[config.mk]
export PLATFORM = ihp-sg13g2
export DESIGN_NAME = mmio_pwm_responder_flat
export DESIGN_NICKNAME = d
export VERILOG_FILES = /design/src/rtl/mmio_pwm_responder_if.sv /design/src/rtl/mmio_pwm_responder.sv /design/src/flat_wrapper.sv
export SDC_FILE = /design/constraint.sdc
export NUM_CORES = 1
export LEC_CHECK = 0
export CORE_MARGIN = 30
export CORE_UTILIZATION = 45
export CTS_CLUSTER_DIAMETER = 100
export DETAILED_ROUTE_END_ITERATION = 8
export DONT_BUFFER_PORTS = 1
export GPL_ROUTABILITY_DRIVEN = 0
export HOLD_SLACK_MARGIN = 0.06
export PLACE_DENSITY = 0.74
export SYNTH_ARGS = -nofsm -noshare
export SYNTH_HDL_FRONTEND = slang
export SYNTH_SLANG_ARGS = --single-unit
[constraint.sdc]
create_clock -name clk -period 1.7 [get_ports clk]
set_input_delay 0.17 -clock clk [delete_from_list [all_inputs] [get_ports clk]]
set_output_delay 0.17 -clock clk [all_outputs]
set_load 0.1 [all_outputs]
[src/rtl/mmio_pwm_responder_if.sv]
// Data-memory bus between the datapath (master) and the PWM/timebase peripheral (slave).
// Handshake: we/re are single-cycle strobes qualified by sel; a read accepted on an edge
// produces rvalid=1 for exactly the next cycle, and rdata holds its value until the next accepted read.
interface mmio_pwm_responder_if;
  logic [31:0] addr;
  logic [31:0] wdata;
  logic [3:0]  wmask;
  logic        we;
  logic        re;
  logic        sel;
  logic [31:0] rdata;
  logic        rvalid;

  modport master (output addr, wdata, wmask, we, re, input sel, rdata, rvalid);
  modport slave  (input addr, wdata, wmask, we, re, output sel, rdata, rvalid);
endinterface

[src/rtl/mmio_pwm_responder.sv]
// Memory-mapped 4-channel 8-bit PWM with DUTY/CTRL registers and free-running
// millisecond/microsecond counters.
module mmio_pwm_responder #(
  parameter logic [31:0] BASE_ADDR = 32'hFFFF_FFE0,
  parameter int          CLK_HZ    = 12000000
) (
  input  logic               clk,
  input  logic               reset,
  mmio_pwm_responder_if.slave bus,
  output logic               led,
  output logic               red,
  output logic               green,
  output logic               blue
);

  localparam int US_DIV = CLK_HZ / 1000000;
  localparam int US_W   = (US_DIV > 1) ? $clog2(US_DIV) : 1;
  localparam logic [US_W-1:0] US_LAST = US_W'(US_DIV - 1);

  logic [31:0]     duty_q, duty_n, shadow_q;
  logic            en_q, en_n;
  logic [7:0]      pre_q, pre_n;
  logic [31:0]     ctrl_word, ctrl_word_n;
  logic [7:0]      pcnt_q, phase_q;
  logic [3:0]      pwm_q;
  logic [US_W-1:0] us_div_q;
  logic [9:0]      ms_div_q;
  logic [31:0]     micros_q, millis_q;
  logic [31:0]     rd_mux;
  logic [1:0]      off;
  logic            wr_acc, rd_acc, duty_wr, ctrl_wr, pwm_tick, us_tick;

  assign bus.sel  = (bus.addr[31:4] == BASE_ADDR[31:4]);
  assign off      = bus.addr[3:2];
  assign wr_acc   = bus.we & bus.sel;
  assign rd_acc   = bus.re & bus.sel;
  assign duty_wr  = wr_acc && (off == 2'd0);
  assign ctrl_wr  = wr_acc && (off == 2'd1);
  assign ctrl_word = {16'h0, pre_q, 7'h0, en_q};

  always_comb begin
    duty_n      = duty_q;
    ctrl_word_n = ctrl_word;
    for (int i = 0; i < 4; i++) begin
      if (bus.wmask[i]) begin
        duty_n[8*i +: 8]      = bus.wdata[8*i +: 8];
        ctrl_word_n[8*i +: 8] = bus.wdata[8*i +: 8];
      end
    end
  end

  assign en_n  = ctrl_wr ? ctrl_word_n[0]    : en_q;
  assign pre_n = ctrl_wr ? ctrl_word_n[15:8] : pre_q;

  always_comb begin
    rd_mux = 32'h0;
    case (off)
      2'd0:    rd_mux = duty_q;
      2'd1:    rd_mux = ctrl_word;
      2'd2:    rd_mux = millis_q;
      default: rd_mux = micros_q;
    endcase
  end

  // >= rather than == so lowering prescale below the current count still wraps promptly.
  assign pwm_tick = (pcnt_q >= pre_q);
  assign us_tick  = (us_div_q == US_LAST);

  always_ff @(posedge clk or negedge reset) begin
    if (!reset) begin
      duty_q <= 32'h0;
      en_q   <= 1'b0;
      pre_q  <= 8'h0;
    end else begin
      if (duty_wr) duty_q <= duty_n;
      en_q  <= en_n;
      pre_q <= pre_n;
    end
  end

  // Disabling (or staying disabled) parks the counters at 0; enabling starts a fresh period.
  always_ff @(posedge clk or negedge reset) begin
    if (!reset) begin
      shadow_q <= 32'h0;
      phase_q  <= 8'h0;
      pcnt_q   <= 8'h0;
      pwm_q    <= 4'h0;
    end else if (!en_n) begin
      phase_q <= 8'h0;
      pcnt_q  <= 8'h0;
      pwm_q   <= 4'h0;
    end else if (!en_q) begin
      shadow_q <= duty_q;
      phase_q  <= 8'h0;
      pcnt_q   <= 8'h0;
      pwm_q    <= 4'h0;
    end else begin
      pwm_q <= {phase_q < shadow_q[31:24], phase_q < shadow_q[23:16],
                phase_q < shadow_q[15:8],  phase_q < shadow_q[7:0]};
      if (pwm_tick) begin
        pcnt_q  <= 8'h0;
        phase_q <= phase_q + 8'd1;
        if (phase_q == 8'hFF) shadow_q <= duty_q;
      end else begin
        pcnt_q <= pcnt_q + 8'd1;
      end
    end
  end

  always_ff @(posedge clk or negedge reset) begin
    if (!reset) begin
      us_div_q <= '0;
      ms_div_q <= 10'd0;
      micros_q <= 32'h0;
      millis_q <= 32'h0;
    end else begin
      us_div_q <= us_tick ? '0 : us_div_q + 1'b1;
      if (us_tick) begin
        micros_q <= micros_q + 32'd1;
        if (ms_div_q == 10'd999) begin
          ms_div_q <= 10'd0;
          millis_q <= millis_q + 32'd1;
        end else begin
          ms_div_q <= ms_div_q + 10'd1;
        end
      end
    end
  end

  always_ff @(posedge clk or negedge reset) begin
    if (!reset) begin
      bus.rdata  <= 32'h0;
      bus.rvalid <= 1'b0;
    end else begin
      bus.rvalid <= rd_acc;
      if (rd_acc) bus.rdata <= rd_mux;
    end
  end

  assign {led, red, green, blue} = pwm_q;

  logic unused_ok;
  assign unused_ok = &{1'b0, bus.addr[1:0], ctrl_word_n[31:16], ctrl_word_n[7:1]};

endmodule

[src/flat_wrapper.sv]
// flat-port wrapper written by rule: the top's interface ports become plain ports
module mmio_pwm_responder_flat 
#(
  parameter logic [31:0] BASE_ADDR = 32'hFFFF_FFE0,
  parameter int          CLK_HZ    = 12000000
)
  (clk, reset, led, red, green, blue, bus_addr, bus_wdata, bus_wmask, bus_we, bus_re, bus_sel, bus_rdata, bus_rvalid);
  mmio_pwm_responder_if bus_i ();
  input  logic clk;
  input  logic reset;
  output logic led;
  output logic red;
  output logic green;
  output logic blue;
  input wire logic [$bits(bus_i.addr)-1:0] bus_addr;
  input wire logic [$bits(bus_i.wdata)-1:0] bus_wdata;
  input wire logic [$bits(bus_i.wmask)-1:0] bus_wmask;
  input wire logic [$bits(bus_i.we)-1:0] bus_we;
  input wire logic [$bits(bus_i.re)-1:0] bus_re;
  output wire logic [$bits(bus_i.sel)-1:0] bus_sel;
  output wire logic [$bits(bus_i.rdata)-1:0] bus_rdata;
  output wire logic [$bits(bus_i.rvalid)-1:0] bus_rvalid;
  assign bus_i.addr = bus_addr;
  assign bus_i.wdata = bus_wdata;
  assign bus_i.wmask = bus_wmask;
  assign bus_i.we = bus_we;
  assign bus_i.re = bus_re;
  assign bus_sel = bus_i.sel;
  assign bus_rdata = bus_i.rdata;
  assign bus_rvalid = bus_i.rvalid;
  mmio_pwm_responder #(.BASE_ADDR(BASE_ADDR), .CLK_HZ(CLK_HZ)) u_core (.clk(clk), .reset(reset), .bus(bus_i), .led(led), .red(red), .green(green), .blue(blue));
endmodule
* Yosys cells after proc, flatten, opt, wreduce, memory -nomap -nowiden
Index checks and enable logic that the tools add are counted.
W data, S select, Z words.
** Storage, ports and cells
- Bits in registers :: 204
- Input bits :: 72
- Output and inout bits :: 38
- Logic and storage cells :: 64
** Cells by class
- $add $sub $neg :: 6
- $lt $le $gt $ge :: 5
- Eq/ne operators :: 9
- Muxes and demuxes :: 16
- Bitwise operators :: 2
- Reduce and logical (&&, ||, !) cells :: 10
** Operators with widths (count)
- $mux W32 :: 3
- $pmux W32 S3 :: 1
- $add A32 B1 Y32 const B :: 2
- $mux W8 :: 6
- $lt A8 B8 Y1 :: 4
- $eq A28 B28 Y1 const B :: 1
- $add A8 B1 Y8 const B :: 2
- $mux W4 :: 3
- $reduce_and A2 Y1 :: 6
- $add A10 B1 Y10 const B :: 1
- $eq A10 B10 Y1 const B :: 1
- $mux W10 :: 1
- $eq A8 B8 Y1 const B :: 1
- $ge A8 B8 Y1 :: 1
- $add A4 B1 Y4 const B :: 1
- $eq A4 B4 Y1 const B :: 1
- $ne A2 B2 Y1 const B :: 2
- $ne A3 B3 Y1 const B :: 1
- $reduce_and A3 Y1 :: 1
- $and A1 B1 Y1 :: 2
- $eq A2 B1 Y1 const B :: 1
- $eq A2 B2 Y1 const B :: 1
- $logic_and A1 B1 Y1 :: 2
- $logic_not A2 Y1 :: 1
- $mux W1 :: 2

* Depth between registers and ports, before layout
Gate-level depths: netlist of the first run.
- Depth after elaboration :: 5
- Mapped depth :: 12
- Mapped depth without buffers :: 8

* Worst setup path after synthesis of the first run
No wires, ideal clock.
- Kind :: reg-to-reg
- From :: reg u_core.us_div_q[0]
- To :: reg u_core.micros_q[31]
- Setup time :: 122 ps
- Data arrival time :: 1739 ps
- Required time :: 1578 ps
- Slack :: -161 ps
- Cell stages (with the launch flop) :: 13
- Path buffers :: 4
- Clock period less this slack :: 1861 ps
- Path through :: dfrbpq_1 > and2_1 > buf_8 > nand4_1 > nor4_2 > and3_1 > buf_8 > and3_1 > buf_8 > and4_1 > buf_8 > nand4_1 > xnor2_1
** On the way
- Longest elaborated chain between the ends :: 1
** Ends and longest elaborated chain
- from (decl) :: line mmio_pwm_responder.sv:26 : logic [US_W-1:0] us_div_q;
- from (signal assigned) :: line mmio_pwm_responder.sv:117 : us_div_q <= us_tick ? '0 : us_div_q + 1'b1;
- $eq A4 B4 Y1 :: line mmio_pwm_responder.sv:67 : assign us_tick = (us_div_q == US_LAST);
- to (signal assigned) :: line mmio_pwm_responder.sv:119 : micros_q <= micros_q + 32'd1;
- to (decl) :: line mmio_pwm_responder.sv:28 : logic [31:0] micros_q, millis_q;
No other way between the ends.
A chain may end at the register's enable or synchronous reset.

* Worst setup path after layout of the first run
- From :: reg u_core.millis_q[5]
- To :: reg u_core.millis_q[31]
** On the way
- Longest elaborated chain between the ends :: 1
** Ends and longest elaborated chain
- from (decl) :: line mmio_pwm_responder.sv:28
- from (signal assigned) :: line mmio_pwm_responder.sv:122 : millis_q <= millis_q + 32'd1;
- $add A32 B1 Y32 :: line mmio_pwm_responder.sv:122
No other way between the ends.

==> results.py, run 1 <==
metrics = {
    "worst_setup_path": {
        "r2r-start": "u_core.millis_q[5]",
        "cp_slowest_cell": "dfrbpq_1",
        "path_buf_inv": 1,
        "r2r_slack_ns": 0.02,
        "crit_required_ns": 1.86,
        "cp.arrival_ns": 1.84,
        "cp_max_fo": 3,
        "worst_path_largest_cell_delay_ns": 0.21,
        "reg2reg_depth": 9,
        "crit_family": "simple AND/OR/NAND/NOR gates",
        "worstSetupPathType": "reg2reg",
        "cp_cell_sequence": "nand3_1 -> nor3_2 -> and4_1 -> nand4_1 -> buf_4 -> nor4_2 -> nand4_1 -> nor2_1 -> xor2_1",
        "worstSetupEndpointType": "flop",
        "cp_common_cell": "nand4_1",
        "reg2reg_to": "u_core.millis_q[31]",
        "cp-start-kind": "flop",
    },
    "place": {
        "dp_hpwl_um": 29460,
        "port_buffers": 0,
        "placed_area_um2": 20300,
        "placedCellCount": 1170,
        "pre_cts_slack_ns": -0.06530,
    },
    "route": {
        "wire_per_inst_um": 32.41,
        "drt-metal2-wl_um": 21090,
        "wl_metal3_um": 18620,
        "route.detailed.drc": 0,
        "vias": 8966,
        "drtIter0Drc": 574,
        "via_per_inst": 7.071,
        "dr.pass1.iters": 4,
        "wl_metal4_um": 1357,
        "wl_um": 41100,
        "ant_nets": 0,
    },
    "cells_and_area": {
        "antenna_cells": 0,
        "layout.cells.non_filler": 1268,
        "drive_above_1_share": 0.08123,
        "syn_to_final_growth_pct": 13.76,
        "layout.nets": 1339,
        "utilization": 0.5206,
        "fin_area_um2": 22810,
    },
    "floorplanning": {
        "core_um2": 43810,
        "die_x_um": 271.1,
        "start_util": 0.4576,
        "core.rowCount": 55,
        "io_pins": 110,
        "die_area_um2": 73480,
        "well_tap_count": 0,
        "dieHeight_um": 271.1,
    },
    "timing": {
        "fmax_mhz": 594.2,
        "fin_tns_setup_ns": 0,
        "drv_fanout": 0,
        "hold_slack_ns": 0.007895,
        "fin_ws_ns": 0.01716,
        "hold_violations": 0,
        "skew_ns": 0.01290,
        "fin_crit_ns": 1.683,
        "rsz0062_at_grt": "true",
        "slew_headroom": 0.8131,
        "tightestPinTransition_ns": 0.4686,
        "finalCritPeriodShare": 0.9899,
        "finalSetupViolCount": 0,
        "slew_viol_final": 0,
    },
    "global_route": {
        "grt_max_degree": 205,
        "antenna_found_initial": 0,
        "grt_pass1_vias": 8993,
        "grt_pass1_wl_um": 62650,
        "overflow": 0,
        "grt_use_total": 0.07118,
    },
    "synthesis": {
        "ys_seq_elements": 204,
        "synth_common_cells": "204 x dfrbpq_1, 105 x nor3_1, 92 x buf_1, 85 x nand4_1, 83 x nand2_1",
        "synth_mux_area_frac": 0.08771,
        "yosys.area.top_type": "dfrbpq_1",
        "syn_nets": 1223,
        "ys.flop_type": "dfrbpq_1",
        "yosys-top-cells-area": "dfrbpq_1 50%, mux2_1 7.1%, nor3_1 4.8%",
        "synth_area_um2": 20050,
        "synth_cell_types": 31,
        "yosysMostFrequentCell": "dfrbpq_1",
        "postSynthAreaPerCell_um2": 17.42,
        "synth_comb_area_leader": "simple AND/OR/NAND/NOR gates",
        "synth-simple-area-share": 0.2401,
        "synth_compound_area_frac": 0.05913,
        "yosys_warnings": 1,
        "ys_seq_area_frac": 0.4985,
        "synth_top_area_frac": 0.4985,
        "synth_xor_area_frac": 0.05793,
        "synth_cells": 1151,
    },
    "pwr": {
        "p_leak_nw": 1461,
        "p_total_mw": 10.48,
        "clkPwrFrac": 0.381,
        "pwr-share-comb": 0.011,
        "power.internal_mw": 9.049,
        "ir_drop_mv": 6.463,
        "power.density_nw_per_um2": 459.7,
        "p_seq_frac": 0.608,
        "switching_power_mw": 1.432,
        "sw_frac_of_total": 0.1366,
    },
    "clock_tree": {
        "cts_inserted_buffers": 31,
        "htreeDepth": 2,
        "cts_sinks": 204,
        "cts.clk_slew.worst_paths_ns": 0.03,
        "clk_latency_ns": 0.30,
        "clk_path_buf_depth": 3,
        "root_buffer": "buf_8",
        "cts_tree": "built",
    },
    "worst_hold_path": {
        "hold_class": "in2async",
    },
    "status": {
        "outcome": "finished clean",
    },
    "job": {
        "cap_violations": 0,
    },
}
## power by group through the flow
| stage | combinational (mW) | sequential (mW) | clock [mW] |
|---|---|---|---|
| 2_1_floorplan | 0.0721 | 6.43 | 0 |
| 4_1_cts | 0.112 | 6.37 | 4.01 |
| 3_5_place_dp | 0.0602 | 6.43 | 0 |
| 5_1_grt | 0.118 | 6.37 | 4.17 |
| 3_3_place_gp | 0.0595 | 6.43 | 0 |
| 6_report | 0.112 | 6.37 | 4.00 |
## cell type report
| type | instances | area (um^2) |
|---|---|---|
| Fill cell | 2360 | 21000 |
| Sequential cell | 204 | 10020 |
| Multi-Input combinational cell | 784 | 8958 |
| Timing Repair Buffer | 181 | 2079 |
| Clock buffer | 33 | 1388 |
| Inverter | 65 | 353.8 |
| Clock inverter | 1 | 10.89 |
## registers in the layout, indices dropped and copies added, names as in the netlist
register,count
u_core.shadow_q,32
u_core.phase_q,8
u_core.pcnt_q,8
u_core.ms_div_q,10
u_core.micros_q,32
u_core.pre_q,8
u_core.bus.rvalid,1
u_core.en_q,1
u_core.pwm_q,4
u_core.us_div_q,4
u_core.millis_q,32
u_core.bus.rdata,32
u_core.duty_q,32
## layer usage
metal / share of wire / GRT usage / up-vias
Metal3: 0.45 / 0.1149 / 251
Metal5: 0.00066 / 0 / -
Metal4: 0.033 / 0.0001761 / 2
Metal1: - / - / 4511
Metal2: 0.51 / 0.1758 / 4202
## worst max path at each step
stage	startpoint	end	slack, ns	cells after the start
floorplan	u_core.us_div_q[1]	u_core.micros_q[31]	-0.06	12
global route	u_core.millis_q[5]	u_core.millis_q[31]	-0.11	9
finish	u_core.millis_q[5]	u_core.millis_q[31]	0.02	9
global placement	u_core.us_div_q[3]	u_core.micros_q[31]	-0.07	8
CTS	u_core.us_div_q[1]	u_core.micros_q[21]	0.002	9
detailed placement	u_core.us_div_q[3]	u_core.micros_q[31]	-0.07	8
## cells by family (layout without fill, tap and decap cells)
family	after synthesis	after routing
compound gates	114	114
xor+xnor	80	80
buf+inv	163	280
flops	204	204
mux	87	87
simple gates	503	503
## cell usage in the layout, fill, tap and decap left out, types with 7 or more instances in the layout
cell type / Yosys / final
nand2b_1: 9 / 9
a221oi_1: 14 / 14
nor3_1: 105 / 102
a21oi_1: 11 / 9
xor2_1: 23 / 23
inv_1: 65 / 65
dlygate4sd3_1: 0 / 32
and4_1: 9 / 7
buf_2: 2 / 18
dfrbpq_1: 204 / 192
mux2_1: 78 / 78
xnor2_1: 57 / 57
buf_16: 0 / 33
nand3_1: 68 / 68
buf_4: 0 / 10
a22oi_1: 34 / 34
and3_1: 35 / 34
and2_1: 16 / 15
dfrbpq_2: 0 / 12
o21ai_1: 51 / 51
buf_8: 4 / 16
nand2_1: 83 / 83
mux4_1: 9 / 9
buf_1: 92 / 105
nand3b_1: 28 / 28
nor2b_1: 7 / 7
nand4_1: 85 / 85
nor2_1: 45 / 45
## what timing repair did
item	CTS	global route
setup endpoints to repair	12	52
resized for setup	5	48
pin swaps	11	35
setup buffers	7	26
endpoints found under the hold margin	40	0
hold buffers	32	0
No activity file was read; power rests on OpenSTA's default activity.
==> run 2: changes to the inputs <==
--- a/config.mk
+++ b/config.mk
@@ -5,14 +5,13 @@
 export SDC_FILE = /design/constraint.sdc
 export NUM_CORES = 1
 export LEC_CHECK = 0
-export CORE_MARGIN = 30
-export CORE_UTILIZATION = 45
+export CORE_UTILIZATION = 55
 export CTS_CLUSTER_DIAMETER = 100
 export DETAILED_ROUTE_END_ITERATION = 8
 export DONT_BUFFER_PORTS = 1
 export GPL_ROUTABILITY_DRIVEN = 0
 export HOLD_SLACK_MARGIN = 0.06
-export PLACE_DENSITY = 0.74
+export PLACE_DENSITY = 0.86
 export SYNTH_ARGS = -nofsm -noshare
 export SYNTH_HDL_FRONTEND = slang
 export SYNTH_SLANG_ARGS = --single-unit
==> run 2 against run 1 <==
  * The flow now finishes with violations (negative setup slack)
  * Total power increased by 0.35%
  * Global-route usage rose by 3.0 points
  * Clock power about the same
  * First-iteration DRC count up 16%
  * Setup slack got worse by 0.040 ns
  * Register-to-register slack got worse by 0.04 ns
  * Combinational power rose by 4%
  * Design area barely moved
  * Sequential share of layout area hardly changed
  * Via count is 2.3% higher
  * Critical path depth did not move
==> results.py, run 2 (same netlist as run 1, synthesis figures left out) <==
metrics = {
    "status": {
        "outcome": "complete, but fails checks",
        "violations": "negative setup slack",
    },
    "floorplanning": {
        "core.rowCount": 50,
        "io_pins": 110,
        "well_tap_count": 0,
        "start_util": 0.5566,
        "dieHeight_um": 225.9,
        "core_um2": 36020,
        "die_x_um": 225.9,
        "die_area_um2": 51040,
    },
    "worst_setup_path": {
        "cp.arrival_ns": 1.89,
        "cp_common_cell": "nand4_1",
        "crit_family": "simple AND/OR/NAND/NOR gates",
        "path_buf_inv": 1,
        "worst_path_largest_cell_delay_ns": 0.22,
        "cp_cell_sequence": "nand3_1 -> nor3_2 -> and4_1 -> nand4_1 -> buf_4 -> nor4_2 -> nand4_1 -> nor2_1 -> xor2_1",
        "cp-start-kind": "flop",
        "crit_required_ns": 1.87,
        "reg2reg_to": "u_core.millis_q[31]",
        "reg2reg_depth": 9,
        "worstSetupPathType": "reg2reg",
        "cp_max_fo": 3,
        "r2r-start": "u_core.millis_q[5]",
        "worstSetupEndpointType": "flop",
        "cp_slowest_cell": "and4_1",
        "r2r_slack_ns": -0.02,
        "cp-startpoint": "u_core.millis_q[5]",
    },
    "timing": {
        "fin_ws_ns": -0.02312,
        "fin_crit_ns": 1.723,
        "tightestPinTransition_ns": 0.4742,
        "slew_viol_final": 0,
        "slew_headroom": 0.8109,
        "hold_violations": 0,
        "fin_tns_setup_ns": -0.02760,
        "fmax_mhz": 580.3,
        "finalCritPeriodShare": 1.014,
        "finalSetupViolCount": 2,
        "rsz0062_at_grt": "true",
        "skew_ns": 0.007158,
        "hold_slack_ns": 0.007739,
        "drv_fanout": 0,
    },
    "clock_tree": {
        "cts.clk_slew.worst_paths_ns": 0.03,
        "cts_inserted_buffers": 31,
        "cts_sinks": 204,
        "clk_path_buf_depth": 3,
        "clk_latency_ns": 0.30,
        "cts_tree": "built",
        "root_buffer": "buf_8",
        "htreeDepth": 2,
    },
    "place": {
        "dp_hpwl_um": 27840,
        "placedCellCount": 1181,
        "placed_area_um2": 20360,
        "pre_cts_slack_ns": -0.03751,
        "port_buffers": 0,
    },
    "route": {
        "route.detailed.drc": 0,
        "wl_um": 39760,
        "wire_per_inst_um": 31.31,
        "drt-metal2-wl_um": 20590,
        "ant_nets": 0,
        "dr.pass1.iters": 5,
        "via_per_inst": 7.220,
        "drtIter0Drc": 663,
        "vias": 9169,
        "wl_metal3_um": 17170,
        "top_layer": "Metal5",
        "wl_metal4_um": 1990,
    },
    "cells_and_area": {
        "syn_to_final_growth_pct": 13.67,
        "drive_above_1_share": 0.07638,
        "multi_input_area_um2": 8976,
        "utilization": 0.6327,
        "layout.cells.non_filler": 1270,
        "layout.nets": 1340,
        "antenna_cells": 0,
        "fillCellCount": 1652,
        "seqCellArea_um2": 10010,
        "final_cell_mix": "196 x dfrbpq_1, 110 x buf_1, 101 x nor3_1, 85 x nand4_1, 81 x nand2_1",
        "final_common_cell": "dfrbpq_1",
        "fin_area_um2": 22790,
    },
    "pwr": {
        "ir_drop_mv": 7.898,
        "p_leak_nw": 995.5,
        "power.density_nw_per_um2": 461.6,
        "p_total_mw": 10.52,
    },
    "global_route": {
        "grt_pass1_vias": 9091,
        "antenna_found_initial": 0,
        "overflow": 0,
        "grt_max_degree": 205,
        "grt_use_total": 0.1012,
        "grt_pass1_wl_um": 62430,
    },
    "worst_hold_path": {
        "hold_class": "in2async",
    },
    "job": {
        "cap_violations": 0,
    },
}
-- run 2: cell types whose count changed in the layout (fill, tap and decap cells not counted), moves of 2 or more --
cell | previous run | this run
nand2_2 | 0 | 2
and4_1 | 7 | 9
dfrbpq_1 | 192 | 196
buf_4 | 10 | 5
dlygate4sd3_1 | 32 | 34
buf_1 | 105 | 110
nand2_1 | 83 | 81
dfrbpq_2 | 12 | 8
and4_2 | 3 | 1
-- run 2: how the worst max path moves through the flow --
stage / end / slack, ns / cells past startpoint
finish: u_core.millis_q[31] / -0.02 / 9
global route: u_core.millis_q[31] / -0.13 / 9
CTS: u_core.millis_q[31] / 0.0002 / 10
detailed placement: u_core.millis_q[31] / -0.04 / 9
global placement: u_core.millis_q[31] / -0.01 / 9
floorplan: u_core.micros_q[31] / -0.06 / 12
-- run 2: layer usage --
metal / track usage / vias to the layer above
Metal5: 0 / -
Metal4: 0.002144 / 2
Metal3: 0.1535 / 346
Metal2: 0.2607 / 4318
Metal1: - / 4503
-- run 2: power breakdown --
part           switching [mW]  internal [mW]  total, mW
logic                  0.0363         0.0804      0.117
clock network            1.39           2.64       4.03
registers         0.000000230           6.37       6.37
total                    1.43           9.09       10.5
-- run 2: timing repair --
action                                  in CTS  in global routing
setup buffers                                6                 16
hold buffers                                33                  1
endpoints found under the hold margin       42                  1
endpoints found under the setup margin      24                 51
gates resized for setup                      6                 41
pin swaps                                    6                 30
-- run 2: final cells by class --
cell class | instances | share of cell area
clock buffer | 34 | 0.06195
sequential | 204 | 0.4392
multi-input combinational | 784 | 0.3939
timing repair buffer | 182 | 0.08910
clock inverter | 1 | 0.0002389
inverter | 65 | 0.01561
